**config.mk**
```make
export PLATFORM = ihp-sg13g2
export DESIGN_NAME = store_queue
export DESIGN_NICKNAME = d
export VERILOG_FILES = /design/src/rtl/store_queue.sv
export SDC_FILE = /design/constraint.sdc
export NUM_CORES = 1
export LEC_CHECK = 0
export BUFFER_PORTS_ARGS = -buffer_cell sg13g2_buf_2
export CAP_MARGIN = 20
export CORE_MARGIN = 18
export CORE_UTILIZATION = 55
export DETAILED_ROUTE_END_ITERATION = 6
export PLACE_DENSITY = 0.77
export SETUP_SLACK_MARGIN = 0.05
export SYNTH_ARGS = -nofsm -noshare
export SYNTH_HDL_FRONTEND = slang
export SYNTH_SLANG_ARGS = --single-unit
```
**constraint.sdc**
```tcl
create_clock -name clock -period 1.9 [get_ports clock]
set_clock_uncertainty 0.2 [all_clocks]
set_input_delay 0.095 -clock clock [delete_from_list [all_inputs] [get_ports clock]]
set_output_delay 0.095 -clock clock [all_outputs]
set_load 0.01 [all_outputs]
```
**src/rtl/store_queue.sv**
```systemverilog
// Circular LSQ store queue: dispatch alloc, execute capture, youngest-older load forwarding, in-order drain over valid/ready.
// Outputs are combinational from state; mem_* held stable under !mem_ready. Define SQ_FORWARD_EN to forward, else matches stall.
module store_queue #(
  parameter int SQ_SIZE  = 8,
  parameter int WIDTH    = 2,
  parameter int XLEN     = 32,
  parameter int ROB_SIZE = 32,
  localparam int P  = $clog2(SQ_SIZE),
  localparam int RW = $clog2(ROB_SIZE)
) (
  input  logic                       clock,
  input  logic                       reset,
  input  logic                       rollback,
  input  logic [WIDTH-1:0]           storeen,
  input  logic [WIDTH-1:0][RW-1:0]   robnum,
  output logic [WIDTH-1:0][P-1:0]    sqp,
  output logic [WIDTH-1:0]           full,
  input  logic [WIDTH-1:0]           sten,
  input  logic [WIDTH-1:0][P-1:0]    st_sqp,
  input  logic [WIDTH-1:0][XLEN-1:0] st_addr,
  input  logic [WIDTH-1:0][XLEN-1:0] st_data,
  input  logic                       ld_valid,
  input  logic [XLEN-1:0]            ld_addr,
  input  logic [P-1:0]               ld_sqp,
  output logic                       ld_hit,
  output logic [XLEN-1:0]            ld_data,
  output logic                       ld_stall,
  input  logic [WIDTH-1:0]           retirest,
  output logic                       mem_valid,
  output logic [XLEN-1:0]            mem_addr,
  output logic [XLEN-1:0]            mem_data,
  input  logic                       mem_ready,
  output logic                       empty
);

  logic [SQ_SIZE-1:0]         r_valid, r_addr_valid, r_committed;
  logic [XLEN-1:0]            r_addr [SQ_SIZE];
  logic [XLEN-1:0]            r_data [SQ_SIZE];
  logic [SQ_SIZE-1:0][RW-1:0] r_robnum;
  logic [P-1:0]               r_head, r_cmt, r_tail;
  logic [P:0]                 r_count;

  logic [P:0]         w_free, w_n_alloc, w_n_ret, w_rb_count;
  logic [P-1:0]       w_pre, w_cmt_next, w_head_next, w_rb_diff, w_dist, w_idx;
  logic [WIDTH-1:0]   w_alloc;
  logic [SQ_SIZE-1:0] w_cmt_set, w_keep;
  logic               w_drain, w_match;
`ifdef SQ_FORWARD_EN
  logic [XLEN-1:0]    w_match_data;
`endif

  // ROB tags are kept per entry for debug visibility; nothing in this block consumes them.
  logic w_unused_robnum;
  assign w_unused_robnum = ^r_robnum;

  assign w_free = (P+1)'(SQ_SIZE) - r_count;

  always_comb begin
    sqp       = '0;
    full      = '0;
    w_alloc   = '0;
    w_n_alloc = '0;
    w_n_ret   = '0;
    w_pre     = '0;
    for (int i = 0; i < WIDTH; i++) begin
      full[i]    = (w_free <= (P+1)'(i));
      sqp[i]     = r_tail + w_pre;
      w_alloc[i] = storeen[i] & ~full[i] & ~rollback;
      if (storeen[i]) w_pre = w_pre + 1'b1;
      if (w_alloc[i]) w_n_alloc = w_n_alloc + 1'b1;
      if (retirest[i]) w_n_ret = w_n_ret + 1'b1;
    end
  end

  always_comb begin
    w_cmt_set = '0;
    for (int k = 0; k < WIDTH; k++)
      if ((P+1)'(k) < w_n_ret) w_cmt_set[r_cmt + P'(k)] = 1'b1;
  end

  assign mem_valid   = r_valid[r_head] & r_committed[r_head];
  assign mem_addr    = mem_valid ? r_addr[r_head] : '0;
  assign mem_data    = mem_valid ? r_data[r_head] : '0;
  assign empty       = (r_count == '0);
  assign w_drain     = mem_valid & mem_ready;
  assign w_cmt_next  = r_cmt + w_n_ret[P-1:0];
  assign w_head_next = r_head + {{(P-1){1'b0}}, w_drain};
  assign w_keep      = r_committed | w_cmt_set;

  // tail-head alone is ambiguous when every surviving entry is committed and the ring is full.
  always_comb begin
    w_rb_diff  = w_cmt_next - w_head_next;
    w_rb_count = {1'b0, w_rb_diff};
    if (w_rb_diff == '0 && r_valid[w_head_next] && w_keep[w_head_next])
      w_rb_count = (P+1)'(SQ_SIZE);
  end

  always_comb begin
    w_dist  = ld_sqp - r_head;
    w_idx   = '0;
    w_match = 1'b0;
`ifdef SQ_FORWARD_EN
    w_match_data = '0;
`endif
    for (int k = 0; k < SQ_SIZE; k++) begin
      w_idx = r_head + P'(k);
      if (P'(k) < w_dist && r_valid[w_idx] && r_addr_valid[w_idx] && r_addr[w_idx] == ld_addr) begin
        w_match = 1'b1;
`ifdef SQ_FORWARD_EN
        w_match_data = r_data[w_idx];
`endif
      end
    end
  end

`ifdef SQ_FORWARD_EN
  assign ld_hit   = ld_valid & w_match;
  assign ld_data  = (ld_valid & w_match) ? w_match_data : '0;
  assign ld_stall = 1'b0;
`else
  assign ld_hit   = 1'b0;
  assign ld_data  = '0;
  assign ld_stall = ld_valid & w_match;
`endif

  always_ff @(posedge clock) begin
    if (reset) begin
      r_valid      <= '0;
      r_addr_valid <= '0;
      r_committed  <= '0;
      r_robnum     <= '0;
      for (int j = 0; j < SQ_SIZE; j++) begin
        r_addr[j] <= '0;
        r_data[j] <= '0;
      end
      r_head  <= '0;
      r_cmt   <= '0;
      r_tail  <= '0;
      r_count <= '0;
    end else begin
      for (int i = 0; i < WIDTH; i++) begin
        if (sten[i]) begin
          r_addr[st_sqp[i]]       <= st_addr[i];
          r_data[st_sqp[i]]       <= st_data[i];
          r_addr_valid[st_sqp[i]] <= 1'b1;
        end
      end
      for (int j = 0; j < SQ_SIZE; j++)
        if (w_cmt_set[j]) r_committed[j] <= 1'b1;
      if (w_drain) begin
        r_valid[r_head]      <= 1'b0;
        r_addr_valid[r_head] <= 1'b0;
        r_committed[r_head]  <= 1'b0;
      end
      for (int i = 0; i < WIDTH; i++) begin
        if (w_alloc[i]) begin
          r_valid[sqp[i]]      <= 1'b1;
          r_addr_valid[sqp[i]] <= 1'b0;
          r_committed[sqp[i]]  <= 1'b0;
          r_robnum[sqp[i]]     <= robnum[i];
        end
      end
      if (rollback) begin
        for (int j = 0; j < SQ_SIZE; j++) begin
          if (!w_keep[j]) begin
            r_valid[j]      <= 1'b0;
            r_addr_valid[j] <= 1'b0;
            r_committed[j]  <= 1'b0;
          end
        end
      end
      r_head <= w_head_next;
      r_cmt  <= w_cmt_next;
      if (rollback) begin
        r_tail  <= w_cmt_next;
        r_count <= w_rb_count;
      end else begin
        r_tail  <= r_tail + w_n_alloc[P-1:0];
        r_count <= r_count + w_n_alloc - (P+1)'(w_drain);
      end
    end
  end

endmodule

```
==> results_tabular.tex <==
\begin{tabular}{lr}
\hline
Metric & Value \\
\hline
\multicolumn{2}{l}{\textbf{Run}} \\
\quad Number of maximum-capacitance violations & 0 \\
\multicolumn{2}{l}{\textbf{Clock network}} \\
\quad Worst-skew pair later-pin latency & 0.36 ns \\
\quad Buffer depth of the longest clock path & 3 \\
\quad CTS H-tree depth & 4 \\
\quad Clock sink total & 549 \\
\quad Clock transition at the registers of the reported paths & around 0.030 ns \\
\quad Clock tree from TritonCTS & built \\
\quad Root buffer cell & sg13g2\_buf\_16 \\
\quad Number of buffers created by CTS & between 80 and 90 \\
\multicolumn{2}{l}{\textbf{Worst hold path}} \\
\quad Hold Path Sink & r\_addr\_valid[3] \\
\quad Type of the tightest min-delay check & primary input to register \\
\quad Hold\_sp & st\_sqp[0] \\
\quad Hold Path Stages & 6 \\
\multicolumn{2}{l}{\textbf{Drt}} \\
\quad Antenna viol nets, final & 0 \\
\quad Metal4 Routed Length & 32.9 mm \\
\quad Max layer used & Metal5 \\
\quad Wire per inst & 36.2 um \\
\quad Metal3 routed WL & 106 mm \\
\quad Average via count per standard cell & 6.81 \\
\quad \# DRC & 0 \\
\quad Count of routing violations after the opening detailed-route iteration & between 5k and 6k \\
\quad Sum of routed wire segments on Metal2 & between 100 and 150 mm \\
\quad Detailed-routing iteration count for the pre-antenna-repair pass & 5 \\
\quad Vias & 48.4k \\
\quad Post-detailed-routing wire length & 257 mm \\
\multicolumn{2}{l}{\textbf{Cells and area}} \\
\quad Number of filler instances in the final layout & between 7k and 8k \\
\quad Most common cell after layout, fill and taps aside & sg13g2\_nor2\_1 \\
\quad Fin util & 0.685 \\
\quad Final Net Count & 7283 \\
\quad Commonest cells after routing, fill and taps aside & sg13g2\_nor2\_1 (1128), sg13g2\_buf\_1 (958), sg13g2\_mux2\_1 (882), sg13g2\_nor3\_1 (550), sg13g2\_tiehi (549) \\
\quad Non-filler instance count after layout & 7103 \\
\quad Signed area change from the synthesized netlist to the final layout & 23.3\% \\
\quad Area of all placed cells without fillers & approximately 0.10 sq mm \\
\quad Fraction of layout instances using a drive strength above 1 & 0.128 \\
\quad Number of antenna cells inserted & 0 \\
\multicolumn{2}{l}{\textbf{Placed design}} \\
\quad Placement Cell Area & 0.0961 sq mm \\
\quad Detailed placement HPWL & 202 mm \\
\quad Number of placed instances with taps included & 6791 \\
\quad Total of buffers placed on input and output ports & roughly 250 \\
\quad Final weighted congestion in routability-driven placement & 0.718 \\
\multicolumn{2}{l}{\textbf{Floorplan}} \\
\quad Initial standard-cell utilization of the core & 0.556 \\
\quad Die Footprint & 0.184 sq mm \\
\quad Vertical die dimension & 429 um \\
\quad Number of core rows & between 100 and 150 \\
\quad Number of placed I/O pins & roughly 300 \\
\quad Core box area & 0.153 sq mm \\
\quad Tap cell count & 0 \\
\quad Die span in x & 429 um \\
\multicolumn{2}{l}{\textbf{Logic synthesis}} \\
\quad Library cells used by synthesis & 45 \\
\quad Flops \& latches, synth & approximately 550 \\
\quad Top cells by area in the synthesized netlist & sg13g2\_dfrbpq\_1 (32\%), sg13g2\_mux2\_1 (19\%), sg13g2\_nor2\_1 (9.7\%) \\
\quad Cell type with the largest total area after synthesis & sg13g2\_dfrbpq\_1 \\
\quad Synthesized area divided by synthesized cell count & 15.8 sq um \\
\quad Post-synthesis instance total & about 5.4k \\
\quad Sequential cell area fraction in the yosys report & 0.317 \\
\quad Synthesized cell area & 0.0850 sq mm \\
\quad Share of the synthesized area in the top cell type & 0.317 \\
\quad Synth warnings & 1 \\
\quad Most common flop cell mapped by yosys & sg13g2\_dfrbpq\_1 \\
\multicolumn{2}{l}{\textbf{Global route}} \\
\quad First-pass GRT wire length & 370 mm \\
\quad Maximum number of pins on one net before global-route repair & 17 \\
\quad Via count of the first global-routing pass & between 40k and 50k \\
\quad Remaining Overflow, GRT & 0 \\
\quad Total global routing track utilization & 0.176 \\
\quad Initial antenna violation count & 0 \\
\multicolumn{2}{l}{\textbf{Setup path}} \\
\quad Delay of the slowest cell on the worst path & 0.27 ns \\
\quad Crit path required time & approximately 1.6 ns \\
\quad Peak fanout along the critical path & 7 \\
\quad Cells along the critical path & buf\_16, buf\_16, nor2\_2, xnor2\_1, buf\_8, mux2\_1, o21ai\_1, xnor2\_1, nor4\_2, a22oi\_1, nor4\_2, a221oi\_1, a21oi\_2, buf\_2 \\
\quad Family with the most delay on the worst path & compound AO/OA/AOI/OAI gates \\
\quad Critical path arrival & 2.50 ns \\
\quad Beginning of the worst register-to-register path & r\_head[1] \\
\quad R2r setup slk & -0.50 ns \\
\quad CP Launch Type & register \\
\quad End of the worst register-to-register path & r\_count[1] \\
\quad Logic depth of the worst register-to-register path & 19 \\
\quad Startpoint-to-endpoint class of the critical path & register to primary output \\
\quad Crit path buffers/inverters & 4 \\
\quad Cell with the biggest individual delay on the critical path & sg13g2\_a221oi\_1 \\
\quad Critical Path Sink Type & primary output \\
\multicolumn{2}{l}{\textbf{Power}} \\
\quad Share of total power in the clock network & 0.348 \\
\quad Power density normalized to cell area & between 300 and 400 mW/mm\^{}2 \\
\quad Largest vdd supply drop & 8.24 mV \\
\quad Internal Pwr Total & 25900 uW \\
\quad Leakage power figure & 3.78 uW \\
\quad Power share of the combinational group & 0.140 \\
\quad Share of total power consumed by net switching & 0.204 \\
\quad Switching power of the nets & 6650 uW \\
\quad Power share of the sequential group & 0.513 \\
\multicolumn{2}{l}{\textbf{STA}} \\
\quad Number of max-fanout violations in the final report & 1 \\
\quad Setup repair after global routing missed its margin & true \\
\quad Final critical delay including setup and external delays & 2.79 ns \\
\quad Final Cycle Share & 1.47 \\
\quad Minimum setup slack in the final design & -0.892 ns \\
\quad Number of endpoints failing setup at the final stage & slightly above 100 \\
\quad F\_max & 358 MHz \\
\quad Final number of hold-violating endpoints & 0 \\
\quad Slew of the pin with the lowest slew margin & around 0.43 ns \\
\quad Relative slew slack & 0.828 \\
\quad Number of max-slew violations in the final report & 0 \\
\quad Worst hold margin & 0.0806 ns \\
\multicolumn{2}{l}{\textbf{Run status}} \\
\quad Status & finished with violations \\
\quad Violations in the final reports & fanout limit, setup timing \\
\hline
\end{tabular}
-- tightest hold or removal path: cells and delay by family --
family / cells / cell delay, ns
and+or+nand+nor: 4 / 0.28
buffers and inverters: 2 / 0.19
-- final cells by class --
| type | instances | area, sq um | share of cell area |
|---|---|---|---|
| clock buffers | 98 | 4420 | 0.0422 |
| inverters | 49 | 288 | 0.00275 |
| multi-input cells | 3963 | 49800 | 0.476 |
| flip-flops and latches | 549 | 26900 | 0.257 |
| tie cells | 582 | 4220 | 0.0403 |
| repair buffers | 1862 | 19100 | 0.182 |
-- per-layer routing --
metal,track usage,vias up
Metal3,0.260,3783
Metal4,0.0304,188
Metal2,0.429,22500
Metal1,-,21900
Metal5,0.00265,-
-- registers in the layout (all words and copies together), names as in the netlist --
| signal | count |
|---|---|
| r_committed | 8 |
| r_data | 256 |
| r_cmt | 3 |
| r_tail | 3 |
| r_addr | 256 |
| r_head | 3 |
| r_addr_valid | 8 |
| r_valid | 8 |
| r_count | 4 |
-- worst max path at each step --
stage	startpoint	end	slack, ns	cells past startpoint
after floorplan	r_head[2]	ld_stall	-0.004	13
after global placement	r_head[1]	ld_stall	-0.54	13
after detailed placement	r_head[1]	ld_stall	-0.64	16
after CTS	r_head[2]	ld_stall	-0.84	13
after global routing	r_head[1]	ld_stall	-0.98	14
final	r_head[1]	ld_stall	-0.89	14
-- cells by family (layout without fill, tap and decap cells) --
group / Yosys count / after routing / share of synthesized area
AOI/OAI and AO/OA: 421 / 421 / 0.0510
xor gates and xnor gates: 293 / 293 / 0.0501
buffers and inverters: 857 / 2009 / 0.100
DFF: 549 / 549 / 0.317
muxes: 1076 / 1076 / 0.274
other: 2 / 582 / 0.000171
and+or+nand+nor: 2173 / 2173 / 0.208
-- Yosys cell counts (71+ instances only) --
library cell	count
sg13g2_nor3_1	555
sg13g2_mux2_1	884
sg13g2_nor2_1	1135
sg13g2_o21ai_1	116
sg13g2_a21oi_1	150
sg13g2_a22oi_1	86
sg13g2_and2_1	77
sg13g2_mux4_1	187
sg13g2_xnor2_1	232
sg13g2_dfrbpq_1	549
sg13g2_nand2_1	167
sg13g2_buf_1	600
sg13g2_buf_2	71
-- power by group through the flow --
stage | clock network, uW | registers (uW) | logic [uW]
finish | 11300 | 16700 | 4550
global route | 11700 | 16700 | 4830
CTS | 11200 | 16700 | 4360
detailed placement | 0 | 16800 | 4040
global placement | 0 | 16800 | 3950
floorplan | 0 | 16600 | 2770
-- through the flow --
stage	TNS [ns]	worst slack [ns]	total power (uW)
5_1_grt	-30.35	-0.977	33300
6_report	-24.75	-0.892	32600
3_5_place_dp	-31.70	-0.643	20800
3_3_place_gp	-23.93	-0.539	20700
2_1_floorplan	-0.00402	-0.00402	19400
4_1_cts	-25.22	-0.845	32300
-- timing repair --
action	4_1_cts	5_1_grt
hold buffers	183	0
resized for setup	125	58
setup buffers	24	8
setup endpoints to repair	96	124
pin swaps	37	31
hold endpoints to repair	538	0
Note: power is estimated with default switching activity, not from simulation.
